$ cat src/rtl/tx_source_arbiter_pkg.sv
// ----------------------------------------------------------------------------
// tx_source_arbiter_pkg
//   Shared constants for the transmit source arbiter: FSM state encoding,
//   well-known source slots, octet-length width and Ethernet minimum frame
//   length. Also a helper that sizes index buses safely for a single source.
// ----------------------------------------------------------------------------
package tx_source_arbiter_pkg;

   localparam int LEN_W       = 11;
   localparam int ETH_MIN_LEN = 60;

   localparam int SRC_ARP  = 0;
   localparam int SRC_ICMP = 1;
   localparam int SRC_UDP  = 2;

   localparam logic [1:0] ST_IDLE = 2'd0;
   localparam logic [1:0] ST_SEND = 2'd1;
   localparam logic [1:0] ST_TAIL = 2'd2;
   localparam logic [1:0] ST_GAP  = 2'd3;

   function automatic int idx_width(input int n);
      return (n > 1) ? $clog2(n) : 1;
   endfunction

endpackage

$ cat src/rtl/tx_source_arbiter_prio_pick.sv
// ----------------------------------------------------------------------------
// prio_pick
//   Combinational fixed-priority picker, lowest set index wins.
//   Ports:
//     req_vec  in   NSRC    candidate vector
//     pick_oh  out  NSRC    one-hot of the winner (0 when req_vec is 0)
//     pick_idx out  IDX_W   encoded index of the winner (0 when none)
//     pick_any out  1       req_vec has at least one bit set
// ----------------------------------------------------------------------------
module prio_pick
   import tx_source_arbiter_pkg::*;
#(
   parameter int NSRC  = 4,
   parameter int IDX_W = idx_width(NSRC)
) (
   input  logic [NSRC-1:0]  req_vec,
   output logic [NSRC-1:0]  pick_oh,
   output logic [IDX_W-1:0] pick_idx,
   output logic             pick_any
);

   // Walk from the top down so the lowest set index is the last to overwrite.
   always_comb begin
      pick_oh  = '0;
      pick_idx = '0;
      for (int i = NSRC - 1; i >= 0; i--) begin
         if (req_vec[i]) begin
            pick_oh    = '0;
            pick_oh[i] = 1'b1;
            pick_idx   = IDX_W'(i);
         end
      end
      pick_any = |req_vec;
   end

endmodule

$ cat src/rtl/tx_source_arbiter.sv
// ----------------------------------------------------------------------------
// tx_source_arbiter
//   Shares one Ethernet transmit stream between NSRC packet generators.
//   Each generator is kicked by a one-cycle request and then supplies one
//   octet per strobe cycle, DATA_LAT cycles after the strobe. Requests are
//   latched, served one at a time by fixed priority (index 0 first), short
//   frames are zero-padded to MIN_LEN and an IFG idle gap follows each frame.
//
//   Ports:
//     clk       in   1          transmit clock
//     rst       in   1          asynchronous active-high reset
//     req       in   NSRC       per-source request pulse
//     len       in   11*NSRC    per-source length, source i at [11i+10:11i]
//     data_in   in   8*NSRC     per-source octet, source i at [8i+7:8i]
//     strobe    out  NSRC       one-hot octet-pull strobe to granted source
//     data_out  out  8          transmit octet (0 when tx_valid is low)
//     tx_valid  out  1          data_out valid
//     tx_last   out  1          final octet of the frame
//     busy      out  1          FSM not in IDLE
//
//   state | meaning
//   ------+-----------------------------------------------------------------
//   IDLE  | arbitrate pending requests; zero-length requests are discarded
//   SEND  | strobe the granted source for L cycles
//   TAIL  | drain the source pipeline and emit padding up to tx_last
//   GAP   | IFG idle cycles before arbitration resumes
// ----------------------------------------------------------------------------
module tx_source_arbiter
   import tx_source_arbiter_pkg::*;
#(
   parameter int NSRC     = 4,
   parameter int DATA_LAT = 2,
   parameter int MIN_LEN  = ETH_MIN_LEN,
   parameter int IFG      = 12
) (
   input  logic                    clk,
   input  logic                    rst,
   input  logic [NSRC-1:0]         req,
   input  logic [LEN_W*NSRC-1:0]   len,
   input  logic [8*NSRC-1:0]       data_in,
   output logic [NSRC-1:0]         strobe,
   output logic [7:0]              data_out,
   output logic                    tx_valid,
   output logic                    tx_last,
   output logic                    busy
);

   localparam int                IDX_W     = idx_width(NSRC);
   localparam logic [LEN_W-1:0]  MIN_LEN_C = LEN_W'(MIN_LEN);
   localparam logic [LEN_W-1:0]  GAP_LAST  = LEN_W'(IFG - 1);

   logic [1:0]        state_q,    state_d;
   logic [NSRC-1:0]   pend_q,     pend_d;
   logic [IDX_W-1:0]  g_q,        g_d;
   logic [NSRC-1:0]   oh_q,       oh_d;
   logic [LEN_W-1:0]  len_q,      len_d;
   logic [LEN_W-1:0]  tot_q,      tot_d;
   logic [LEN_W-1:0]  scnt_q,     scnt_d;
   logic [LEN_W-1:0]  ocnt_q,     ocnt_d;
   logic [LEN_W-1:0]  gcnt_q,     gcnt_d;
   logic [7:0]        data_out_q, data_out_d;
   logic              tx_valid_q, tx_valid_d;
   logic              tx_last_q,  tx_last_d;

   logic [LEN_W-1:0]  len_arr  [NSRC];
   logic [7:0]        data_arr [NSRC];

   logic [NSRC-1:0]   pick_oh;
   logic [IDX_W-1:0]  pick_idx;
   logic              pick_any;
   logic [NSRC-1:0]   pend_clr;
   logic [LEN_W-1:0]  pick_len;
   logic              send_act;
   logic              src_v;
   logic              pad_v;

   for (genvar i = 0; i < NSRC; i++) begin : g_unpack
      assign len_arr[i]  = len[i*LEN_W +: LEN_W];
      assign data_arr[i] = data_in[i*8 +: 8];
   end

   prio_pick #(
      .NSRC  (NSRC),
      .IDX_W (IDX_W)
   ) u_pick (
      .req_vec  (pend_q),
      .pick_oh  (pick_oh),
      .pick_idx (pick_idx),
      .pick_any (pick_any)
   );

   assign send_act = (state_q == ST_SEND);
   assign pick_len = len_arr[pick_idx];

   // src_v marks the cycle in which the granted source's octet for an
   // earlier strobe is present on data_in.
   if (DATA_LAT == 0) begin : g_lat0
      assign src_v = send_act;
   end else begin : g_latn
      logic [DATA_LAT-1:0] lat_q, lat_d;

      always_comb lat_d = DATA_LAT'({lat_q, send_act});

      always_ff @(posedge clk or posedge rst) begin
         if (rst) lat_q <= '0;
         else     lat_q <= lat_d;
      end

      assign src_v = lat_q[DATA_LAT-1];
   end

   always_comb begin
      state_d    = state_q;
      g_d        = g_q;
      oh_d       = oh_q;
      len_d      = len_q;
      tot_d      = tot_q;
      scnt_d     = scnt_q;
      ocnt_d     = ocnt_q;
      gcnt_d     = gcnt_q;
      pend_clr   = '0;

      case (state_q)
         ST_IDLE: begin
            if (pick_any) begin
               pend_clr = pick_oh;
               if (pick_len != '0) begin
                  state_d = ST_SEND;
                  g_d     = pick_idx;
                  oh_d    = pick_oh;
                  len_d   = pick_len;
                  tot_d   = (pick_len > MIN_LEN_C) ? pick_len : MIN_LEN_C;
                  scnt_d  = '0;
                  ocnt_d  = '0;
               end
            end
         end
         ST_SEND: begin
            scnt_d = scnt_q + 11'd1;
            if (scnt_q == len_q - 11'd1) state_d = ST_TAIL;
         end
         ST_TAIL: begin
            if (tx_last_q) begin
               state_d = ST_GAP;
               gcnt_d  = '0;
            end
         end
         default: begin
            gcnt_d = gcnt_q + 11'd1;
            if (gcnt_q == GAP_LAST) state_d = ST_IDLE;
         end
      endcase

      // A request arriving with its own grant survives the clear.
      pend_d = (pend_q & ~pend_clr) | req;

      // Padding can only start once every source octet has been counted out,
      // so it follows the last data octet without a hole.
      pad_v      = (state_q == ST_TAIL) && !src_v &&
                   (ocnt_q >= len_q) && (ocnt_q < MIN_LEN_C);
      tx_valid_d = src_v | pad_v;
      data_out_d = src_v ? data_arr[g_q] : 8'h00;
      tx_last_d  = tx_valid_d && ((ocnt_q + 11'd1) == tot_q);
      if (tx_valid_d) ocnt_d = ocnt_q + 11'd1;
   end

   always_ff @(posedge clk or posedge rst) begin
      if (rst) begin
         state_q    <= ST_IDLE;
         pend_q     <= '0;
         g_q        <= '0;
         oh_q       <= '0;
         len_q      <= '0;
         tot_q      <= '0;
         scnt_q     <= '0;
         ocnt_q     <= '0;
         gcnt_q     <= '0;
         data_out_q <= '0;
         tx_valid_q <= 1'b0;
         tx_last_q  <= 1'b0;
      end else begin
         state_q    <= state_d;
         pend_q     <= pend_d;
         g_q        <= g_d;
         oh_q       <= oh_d;
         len_q      <= len_d;
         tot_q      <= tot_d;
         scnt_q     <= scnt_d;
         ocnt_q     <= ocnt_d;
         gcnt_q     <= gcnt_d;
         data_out_q <= data_out_d;
         tx_valid_q <= tx_valid_d;
         tx_last_q  <= tx_last_d;
      end
   end

   assign strobe   = send_act ? oh_q : '0;
   assign data_out = data_out_q;
   assign tx_valid = tx_valid_q;
   assign tx_last  = tx_last_q;
   assign busy     = (state_q != ST_IDLE);

endmodule

$ cat config.mk
export PLATFORM = asap7
export DESIGN_NAME = tx_source_arbiter
export DESIGN_NICKNAME = d
export VERILOG_FILES = /design/src/rtl/tx_source_arbiter_pkg.sv /design/src/rtl/tx_source_arbiter_prio_pick.sv /design/src/rtl/tx_source_arbiter.sv
export SDC_FILE = /design/constraint.sdc
export NUM_CORES = 1
export LEC_CHECK = 0
export BUFFER_PORTS_ARGS = -buffer_cell BUFx2_ASAP7_75t_R
export CORE_AREA = 1.5 1.5 14.8 15
export CORNER = BC
export CTS_CLUSTER_DIAMETER = 50
export DETAILED_ROUTE_END_ITERATION = 7
export DIE_AREA = 0 0 16.3 16.5
export PLACE_DENSITY = 0.67
export SETUP_SLACK_MARGIN = 30.0
export SYNTH_ARGS = -nofsm -noshare
export SYNTH_HDL_FRONTEND = slang
export SYNTH_HIERARCHICAL = 1
export SYNTH_MINIMUM_KEEP_SIZE = 0
export SYNTH_SLANG_ARGS = --single-unit
$ cat constraint.sdc
# times in ps, capacitances in fF
create_clock -name clk -period 450 [get_ports clk]
set_input_delay 90 -clock clk [delete_from_list [all_inputs] [get_ports clk]]
set_output_delay 90 -clock clk [all_outputs]
set_load 2 [all_outputs]
==> results.txt, run 1 <==
The slowest stage of the critical path belongs to the cell DFFASRHQNx1. Setup skew after layout: 2.90 ps. The routed layout has 5822 vias. The first global-routing pass estimated 2.57 mm of wire.

The final antenna diode count was 0; the hold-fix buffer count after cts was 0. The run gives 78.3 um2 as the cell area after technology mapping. Clock tree synthesis selected as its root buffer the cell BUFx4.

Counting distinct cell types in the post-synthesis netlist gives 43. TritonCTS built the clock tree. The parity-gate share of the synthesized area counting xor and xnor cells works out to 6.15%. TritonCTS created 9 clock buffers.

By area, the combinational part of the netlist is dominated by compound AO/OA/AOI/OAI gates. Number of buffer and inverter instances along the worst setup path: 2. The min-delay analysis places its worst path in the category reg -> reg. Of the cells placed in the final design, the portion with a size suffix greater than 1 is 37.9%.

The share of synthesized area in the top cell type comes to 35.8%. The flow ran to the end, and the final reports show no timing, DRC or antenna violations. For the M3 wire length, the log shows 741 um.

Global routing used 7.27% of the available tracks across all layers. Summed over all layers, the global routing overflow is 0. In this design, the stage delay of the slowest critical-path cell is 72 ps. The adder-cell share of the synthesized area was 0.168%. Walking the worst path, the cells encountered are INVx1 -> NAND2x1 -> NOR2x1 -> BUFx2.

The worst-path maximum fanout was 10; the total wirelength of the detailed-routed design was 1.61 mm. By instance count, the leading cell after synthesis is INVx1. The floorplan row count is 49, and the portion of the clock cycle consumed by the worst path in the final layout is 73.8%. The final worst setup slack is 118 ps, and the number of buffers inserted by post-CTS setup repair is 0. After legalization and detailed placement, the total HPWL measured 1.26 mm. The logs give 0.544 for the final weighted congestion in routability-driven placement and 0 for the number of remaining DRC errors. The synthesized design spends more area on one cell type than any other, namely DFFASRHQNx1. OpenSTA, run right after detailed placement, puts the worst setup slack at 132 ps.

The fraction of registers with async set or reset after synthesis came out at 100%. M2 wire length: 635 um. The floorplan step defined a die boundary enclosing 269 um2. STA classifies the critical path endpoint as an output pin. After clock tree synthesis, the clock-pin slew on the worst setup and hold paths is 19 ps.

Among cell families on the critical path, the largest total delay comes from flip-flops. Setup repair after global routing left no endpoint under its margin. The run gives 594 as the number of standard cells after synthesis. Entering global routing, the biggest net connects 75 pins. Sorting the synthesized cells by how often they occur yields 90 x INVx1, 74 x DFFASRHQNx1, 51 x NAND2x1, 51 x OA211x2, 44 x AO21x1. STA puts the critical path data required time at 360 ps.

The total of flip-flops plus latches after synthesis works out to 74. Number of global-route vias before repair: 5384. In this run the number of H-tree levels came out at 3.

The share of the Yosys chip area taken by registers is 35.8%. Setup violations remaining at the end of the flow were counted as 0. Power spread over the standard cell area amounts to 4390 mW/mm2.

The die is 16.3 um wide. The detailed router finished its first iteration with 117 violations. The arrival time at the worst endpoint is 242 ps, and the core region area is 176 um2. The logs give 90.2 um2 for the post-route standard cell area excluding fillers and 0 for the max capacitance violation total. The area added between synthesis and finish came out at 15.2%. The vertical die dimension is 16.5 um.

In this run the static leakage power is 52.9 nW. During I/O placement, the number of pins put on the boundary was 97. The setup path with the least slack is of type reg -> out. The pre-antenna-repair detailed-routing pass consisted of 4 iterations. The placed instances occupy a cell area of 88.4 um2. In the detailed route, the total length drawn on M4 is 156 um.

Of the total synthesized cell area, the portion taken by AND, OR, NAND and NOR gates is 22.3%. The run gives 0 as the number of hold violations in the final report. In this run the deepest clock path goes through 2 buffers. For this run, the leading register cell type out of synthesis is DFFASRHQNx1. The count of cells in the finished layout, fillers not included, comes to 848. Summing the areas of all compound-gate instances in the mapped netlist gives 26.2% of the synthesized area. For the pin with the worst max-slew slack, the measured transition is 255 ps. Post-CTS repair changed the size of 0 cells.

Using the TritonRoute via totals, the vias-per-cell ratio works out to 6.87. In the post-synthesis netlist, the biggest area contributors are DFFASRHQNx1 36%, OA211x2 7.6%, NAND2x1 5.7%, INVx1 5.0%, AO21x1 4.9%. The clock period could shrink to 332 ps.

The worst setup path is launched from a flip-flop. Derived from the worst setup path, the maximum achievable clock frequency is 3010 MHz. In this run, placement finished with an instance count of 832.

The relative max-transition margin is 20.3%, and the count of warnings emitted by yosys is 33. After routing, the total negative slack on setup checks comes to 0 ps. The post-route antenna net violation count was 0; the peak supply drop was 1200 uV. In this run the tool buffered the top-level ports with 96 buffer cells. Number of pins with negative max-slew slack in the final report: 0. The post-detailed-route wirelength per cell was 1.90 um; the synthesized area per cell was 0.132 um2. The clock net in this run drives a total of 74 sinks.

The run gives 827 as the total number of nets in the final design. The starting density of the core was 44.5%; the clock latency on the worst-skew pair was 48 ps.
## worst register-to-register path, stage by stage, from the launching register on
cell,delay [ps]
DFFASRHQNx1,40
INVx1,17
INVx2,8
AO21x1,17
AND2x4,26
INVx3,33
AO211x2,30
AO22x1,23
OR5x1,22
OAI21x1,9
BUFx6f,28
OA211x2,52
AO21x1,16
## cell families (layout without fill, tap and decap cells)
family | Yosys count | in the layout
DFF | 74 | 74
and+or+nand+nor | 187 | 187
adders and majority gates | 1 | 1
other | 1 | 74
AOI/OAI and AO/OA | 178 | 178
buffers and inverters | 123 | 206
xor gates and xnor gates | 30 | 30
## layout by cell type, fill, tap and decap left out, types with 2 or more instances in the layout
cell,count
AND2x2,29
AND3x1,15
AND4x1,10
AND5x1,8
AO211x2,4
AO21x1,44
AO221x1,3
AO221x2,7
AO22x1,5
AO22x2,2
AO32x1,2
AOI211x1,2
AOI21x1,9
BUFx2,96
BUFx4,9
DFFASRHQNx1,74
INVx1,89
INVx2,3
INVx3,3
INVx5,2
NAND2x1,51
NOR2x1,29
NOR3x1,2
OA211x2,51
OA21x2,25
OAI21x1,16
OAI22x1,6
OR2x2,10
OR3x1,17
OR4x1,7
OR4x2,3
OR5x1,2
TIEHIx1,74
XNOR2x2,19
XOR2x2,11
## cell type report
cell class / instances / area [um2]
Fill cell: 932 / 85.6
Multi-Input combinational cell: 396 / 43.0
Sequential cell: 74 / 28.1
Timing Repair Buffer: 97 / 7.14
Inverter: 93 / 4.14
Tie cell: 74 / 3.24
Tap cell: 98 / 2.86
Clock buffer: 11 / 1.33
Clock inverter: 5 / 0.437
## routing by layer
layer	vias up	track usage (%)	share of wire, %
M2	3176	16.9	39
M1	2269	-	-
M5	0	3.18	4.7
M7	-	0	0
M3	310	13.4	46
M6	0	0	0
M4	67	2.29	9.7
## report_power, final
part / leakage [nW] / internal [mW] / total (mW) / switching, mW
combinational: 43.0 / 0.0223 / 0.0468 / 0.0244
sequential: 8.54 / 0.175 / 0.176 / 0.000411
clock: 1.39 / 0.0798 / 0.173 / 0.0936
total: 52.9 / 0.277 / 0.396 / 0.118
## registers in the layout, indices dropped and copies added, names as in the netlist, 2 cells and up
| signal | cells |
|---|---|
| g_latn.lat_q | 2 |
| state_q | 2 |
| g_q | 2 |
| len_q | 11 |
| scnt_q | 11 |
| data_out | 8 |
| gcnt_q | 11 |
| pend_q | 4 |
| ocnt_q | 11 |
| tot_q | 6 |
| oh_q | 4 |
## per-stage QoR
stage          total power [mW]  util [%]  hold slack [ps]
2_1_floorplan             0.207         -             30.8
3_3_place_gp              0.227      50.3             31.3
3_5_place_dp              0.227      50.3             31.1
4_1_cts                   0.398      51.3             31.0
5_1_grt                   0.408      51.3             32.4
6_report                  0.396      51.3             31.0
## final timing paths
check	startpoint	end	slack, ps	cells after the start
min in group asynchronous	rst	ocnt_q[5]	90	2
hold reg to reg	g_latn.lat_q[0]	g_latn.lat_q[1]	31	1
hold / removal	g_latn.lat_q[0]	g_latn.lat_q[1]	31	1
setup reg to reg	pend_q[2]	scnt_q[10]	125	12
setup / recovery	state_q[0]	strobe[1]	118	4
max in group asynchronous	rst	len_q[7]	301	2
Note: power is estimated with default switching activity, not from simulation.
==> run 2: changes to the inputs <==
==> constraint.sdc (replaced) <==
# times in ps, capacitances in fF
create_clock -name clk -period 323 [get_ports clk]
set_input_delay 64.6 -clock clk [delete_from_list [all_inputs] [get_ports clk]]
set_output_delay 64.6 -clock clk [all_outputs]
set_load 2 [all_outputs]
==> results.txt, run 2 (same netlist as run 1, synthesis figures left out) <==
Post-route antenna net violation count: 0. After clock tree synthesis, the clock-pin slew on the worst setup and hold paths is 18 ps. The first global-routing pass estimated 2.66 mm of wire. For this run, the post-layout net count is 854. The ratio of routed vias to standard cells is 6.92, and the number of stages on the worst setup path is 11. IR analysis of the VDD net gives a maximum drop of 2070 uV. The clock drives 74 sinks. Summed over all layers, the global routing overflow is 0. The kind of critical path is reg -> reg. The repair_antennas step left the layout with diodes totalling 0. The floorplan step set the die width to 16.3 um. The run finished with clean final reports. The worst reg2reg path startpoint was pend_q[2]. In the final layout, the share of cells above drive strength 1 is 40.9%.

The tools report the number of hold violations in the final report as 0. The tools report the worst slack at placement as 10.6 ps. The number of buffer and inverter instances along the worst setup path works out to 2.

Among all stages on the critical path, the largest delay is contributed by DFFASRHQNx1. The run gives 34 ps as the setup slack of the most critical reg-to-reg path. The area added between synthesis and finish came out at 19.4%. Across the routed clock network, the largest skew measured is 3.02 ps. The time the final worst path needs with I/O delays and setup was 289 ps. In this run the vertical extent of the chip is 16.5 um. For this run, the share of the core covered by cells in the final layout is 53.2%. The half-perimeter wire length after detailed placement came out at 1.28 mm. The die covers 269 um2.

Number of global-route vias before repair: 5486. The clock passes through at most 2 buffers. The logs give 57.5 nW for the total leakage power and 44.5% for the starting density of the core.

The H-tree was split into 3 levels. TritonCTS built the clock tree. Dividing total power by cell area gives a power density of 5990 mW/mm2. After layout, the worst setup slack is 34.3 ps. The total chip power is 0.560 mW, and the post-detailed-route wirelength per cell is 1.94 um. At the pin with the least slew margin, the transition time is 155 ps.

In this run the clock root is driven by a BUFx4. Buffers inserted during clock tree synthesis total 9. The type of origin of the critical path is a flip-flop. For this run, design rule violations remaining after detail routing come to 0. For this run, the slowest stage of the critical path takes 45 ps. For the worst setup path, the data arrival time is 323 ps. The max capacitance violation total was 0; the core region area was 176 um2. The final weighted congestion in routability-driven placement is 0.542, and the number of input and output port buffers inserted is 96. Maximum number of pins on one net before global-route repair: 75.

At the later pin of the worst-skew pair, clock insertion delay measures 49 ps. The tools report the last element of the critical path as ocnt_q[9]. The portion of the clock cycle consumed by the worst path in the final layout was 89.4%; the I/O pin count was 97.

The worst setup path is captured at a flip-flop. The routed design has 1.70 mm of wire. In this run the critical register-to-register path is captured at ocnt_q[9]. The logs give 0 for the hold-fix buffer count after cts and 7.59% for the overall routing resource usage. The layout filler cell count was 937. In the layout the commonest cells are 97 x BUFx2, 85 x INVx1, 74 x DFFASRHQNx1, 74 x TIEHIx1, 51 x OA211x2. The setup TNS after final layout came out at 0 ps. For the number of pins with negative max-slew slack in the final report, the log shows 0.

The number of cells on the worst reg-to-reg path is 11. The relative max-transition margin is 51.5%, and the number of detailed-routing iterations run before antenna repair is 4. Setup repair after global routing could not meet its margin everywhere. Setup violations remaining at the end of the flow were counted as 0. For the fmax, the log shows 3460 MHz. The cell that appears most often on the critical path is INVx2.

Walking the worst path, the cells encountered are INVx2 -> INVx2 -> AO21x2 -> AND2x6 -> AND2x2 -> AO211x2 -> AO22x2 -> OR5x1 -> OA21x2 -> NOR3x2 -> AO221x2. In this run the worst path has a maximum fanout of 7. Gate family responsible for the most delay along the worst path: compound AO/OA/AOI/OAI gates. The detailed router finished its first iteration with 146 violations. In this run the worst hold path is classified as in -> reg. Detailed routing inserted a total of 6054 vias. After floorplanning, the core was divided into 49 placement rows. STA puts the critical path data required time at 357 ps. The tools report the origin of the worst setup path as pend_q[2]. The library cell used most frequently in the layout, excluding fill and tap cells, is BUFx2.
run 2: changes by cell type in the layout (fill, tap and decap cells not counted), moves of 2 or more:
cell / before / now
BUFx6f: 1 / 3
INVx2: 3 / 7
BUFx3: 0 / 17
INVx1: 89 / 85
INVx4: 1 / 3
run 2: layer usage:
layer / vias to the layer above / part of all wire, % / wire (um) / GRT usage [%]
M4: 67 / 9.4 / 160 / 2.04
M3: 333 / 47 / 801 / 14.7
M5: 0 / 5.0 / 84 / 3.32
M6: 0 / 0 / 0 / 0
M7: - / 0 / 0 / 0
M1: 2329 / - / - / -
M2: 3325 / 38 / 649 / 17.1
run 2: worst min-delay path by stage:
stage | from | to | slack, ps | depth (start not counted)
floorplan | g_latn.lat_q[0] | g_latn.lat_q[1] | 31 | 1
global placement | g_latn.lat_q[0] | g_latn.lat_q[1] | 31 | 1
detailed placement | g_latn.lat_q[0] | g_latn.lat_q[1] | 32 | 1
CTS | req[2] | pend_q[2] | 24 | 2
global route | req[2] | pend_q[2] | 23 | 2
finish | req[1] | pend_q[1] | 26 | 2
run 2: metrics by stage:
stage | hold slack, ps | std cells | instance area [um2]
2_1_floorplan | 30.8 | 667 | 81.7
3_3_place_gp | 30.9 | 840 | 89.3
3_5_place_dp | 31.6 | 840 | 89.3
4_1_cts | 24.4 | 867 | 92.5
5_1_grt | 23.1 | 875 | 93.5
6_report | 26.0 | 875 | 93.5
run 2: report_power, final:
part           total [mW]  internal, mW  switching (mW)
Clock               0.248         0.117           0.131
Sequential          0.244         0.244        0.000576
Combinational      0.0670        0.0323          0.0347
run 2: layout make-up:
cell class              count  area, um2  area share [%]
repair buffers            120       9.48            10.1
well taps                  98       2.86            3.06
multi-input cells         400       43.8            46.9
clock buffers              11       1.39            1.48
inverters                  93       4.21            4.51
flip-flops and latches     74       28.1            30.0
clock inverters             5      0.423           0.452
tie cells                  74       3.24            3.46
run 2: timing repair:
| item | 4_1_cts | 5_1_grt |
|---|---|---|
| endpoints found under the setup margin | 39 | 25 |
| gates resized for setup | 7 | 6 |
| gates cloned | 5 | 1 |
| pin swaps | 5 | 1 |
| setup buffers | 6 | 7 |
run 2: worst register-to-register path: cells and delay by family, from the launching register on:
family                 cells  stage delay (ps)
DFF                        1               45
buffers and inverters      2               18
and+or+nand+nor            4               94
AOI/OAI and AO/OA          5              118
==> run 3: changes to the inputs <==
==> constraint.sdc (replaced) <==
# times in ps, capacitances in fF
create_clock -name clk -period 325 [get_ports clk]
set_input_delay 65 -clock clk [delete_from_list [all_inputs] [get_ports clk]]
set_output_delay 65 -clock clk [all_outputs]
set_load 2 [all_outputs]
==> results.txt, run 3 (same netlist as run 1, synthesis figures left out) <==
In the routed layout, each cell is associated on average with a via count of 6.80. During I/O placement, the number of pins put on the boundary was 97. For the arrival time at the worst endpoint, the log shows 328 ps. Counting stages on the worst path, the most repeated cell is INVx2. The setup check on the worst reg-to-reg path leaves a slack of 30 ps.

Number of cells on the worst reg-to-reg path: 13. The worst setup path is of the reg -> reg kind. In this run, the number of DRC markers left after iteration 0 of detailed routing was 192.

Count of final setup violators: 0. Combinational cells account for 12.6% of the total power. The run gives 3 as the total number of H-tree levels.

The worst hold path belongs to the class in -> reg. The library cells used most frequently in the layout, excluding fill and tap cells, are 97 x BUFx2, 85 x INVx1, 74 x DFFASRHQNx1, 74 x TIEHIx1. From bottom edge to top edge, the die measures 16.5 um. Highest routed metal layer: M5. CTS saw 74 sinks.

The core region area came out at 176 um2. The worst-path maximum fanout was 6; the wire length of the first global-routing pass was 2.71 mm. Entering global routing, the biggest net connects 41 pins.

The run gives 7.70% as the overall routing resource usage. Port buffering added 96 buffers. For the leftover overflow at the end of global routing, the log shows 0. The peak supply drop is 1760 uV. After detailed routing, the total wire length is 1.69 mm.

TritonCTS built the clock tree. In this run the core area contains 49 standard-cell rows. The portion of the clock cycle consumed by the worst path in the final layout was 90.7%. After routing, the total negative slack on setup checks comes to 0 ps. The longest clock path from root to sink contains 2 buffers. Leaving out fill and tap cells, the most frequent cell in the layout is BUFx2. The half-perimeter wire length after detailed placement was 1.30 mm; the fraction of power consumed by the clock network was 42.2%.

Detailed routing placed a total of 145 um of wire on M4. The worst setup path is captured at a flip-flop. The floorplan step defined a die boundary enclosing 269 um2. The clock reaches the later pin of the worst-skew pair after 48 ps. The starting density of the core was 44.5%. Setup repair after global routing could not meet its margin everywhere.

The worst setup path is launched from a flip-flop. The switching power total is 0.167 mW, and the M3 wire length is 806 um. The first detailed-routing pass ran for 4 iterations. Derived from the worst setup path, the maximum achievable clock frequency is 3390 MHz. The worst reg2reg path startpoint is pend_q[2]. The clock-pin slew reported for the worst setup and hold paths after clock tree synthesis came out at 20 ps. The run finished with clean final reports. Cell type of the slowest stage on the worst timing path: DFFASRHQNx1. The tools report the portion of total power attributed to sequential cells as 45.2%.

The number of hold violations in the final report was 0. The die is 16.3 um wide. The critical path starts at pend_q[2].

The number of pins with negative max-slew slack in the final report is 0. The last element of the critical path is ocnt_q[3]. The worst register-to-register path ends at ocnt_q[3]. The number of global-route vias before repair was 5564. The fraction of layout instances using a drive strength above 1 is 40.4%. At the pin with the least slew margin, the transition time is 137 ps. The run gives 3.77 ps as the setup skew after layout. The run gives 0.536 mW as the total chip power.

STA puts the critical path data required time at 358 ps. The critical path's largest stage delay is 45 ps, and the via count is 5916. For this block, wires on M2 add up to 656 um. The root cell of the clock tree is BUFx4. The number of clock buffers inserted by TritonCTS was 9; the total power per unit cell area was 5760 mW/mm2.

The area added between synthesis and finish was 18.8%; the total number of nets in the final design was 849. The signal on the critical path passes through INVx2 -> INVx2 -> AO21x2 -> AND2x6 -> BUFx12f -> BUFx6f -> NAND2x1 -> OA211x2 -> AOI21x1 -> OR5x1 -> OA21x2 -> NOR3x2 -> AO221x2. The post-detailed-route wirelength per cell was 1.94 um; the switching power share of the total was 31.1%. The tools report the relative max-transition margin as 57.1%. The logs give 0 for the number of remaining DRC errors and 0.369 mW for the internal power. For the total leakage power, the log shows 56.8 nW.

The congestion estimate from routability-driven global placement came to 0.552. The post-route antenna net violation count was 0. The number of antenna diodes in the final layout is 0. For the max capacitance violation total, the log shows 0. The time the final worst path needs with I/O delays and setup is 295 ps.
## run 3: cell types whose count changed in the layout (fill, tap and decap cells not counted), sizes merged
cell and delta:
AND2 -1, BUF -4, AO31 +1, OAI21 -1
## run 3: cell type report
| cell class | count | area [um2] |
|---|---|---|
| fill | 935 | 82.7 |
| multi-input combinational | 399 | 43.7 |
| sequential | 74 | 28.1 |
| timing repair buffer | 116 | 9.30 |
| inverter | 93 | 4.23 |
| tie | 74 | 3.24 |
| tap | 98 | 2.86 |
| clock buffer | 11 | 1.17 |
| clock inverter | 5 | 0.452 |
## run 3: power groups by stage
stage	combinational (mW)	sequential, mW	clock (mW)
6_report	0.0674	0.242	0.226
5_1_grt	0.0714	0.242	0.238
4_1_cts	0.0666	0.242	0.229
3_5_place_dp	0.0656	0.250	0
3_3_place_gp	0.0653	0.250	0
2_1_floorplan	0.0364	0.251	0
## run 3: worst min path at each step
stage,depth (start not counted),startpoint,slack [ps],to
finish,2,req[1],26,pend_q[1]
global route,2,req[1],23,pend_q[1]
CTS,2,req[1],24,pend_q[1]
detailed placement,1,g_latn.lat_q[0],32,g_latn.lat_q[1]
global placement,1,g_latn.lat_q[0],31,g_latn.lat_q[1]
floorplan,1,g_latn.lat_q[0],31,g_latn.lat_q[1]
## run 3: per-stage QoR
stage          std cells  hold WS (ps)  cell area (um2)  util (%)  worst slack, ps
3_5_place_dp         839          31.6             89.2      50.8             14.2
5_1_grt              870          22.7             93.0      52.9             24.0
6_report             870          25.6             93.0      52.9             30.1
2_1_floorplan        667          30.8             81.5         -             31.2
3_3_place_gp         839          31.0             89.2      50.8             20.7
4_1_cts              867          24.1             92.7      52.8             30.6
## run 3: per-layer routing
metal | track usage [%] | vias up
M1 | - | 2319
M2 | 17.5 | 3230
M3 | 15.1 | 305
M4 | 2.13 | 62
M5 | 3.01 | 0
M6 | 0 | 0
M7 | 0 | -
## run 3: what timing repair did
item                                    in CTS  in global routing
pin swaps                                    4                  5
gates resized for setup                     11                  1
endpoints found under the setup margin      39                 34
endpoints found under the hold margin        0                  0
cloned                                       3                  0
setup buffers                                9                  3
hold buffers                                 0                  0
## run 3: worst max-delay path: cells and delay by family (launching register included)
kind | cells | cell delay (ps)
flip-flops | 1 | 45
AO/OA/AOI/OAI | 5 | 109
AND/OR/NAND/NOR | 4 | 77
buffers and inverters | 4 | 43
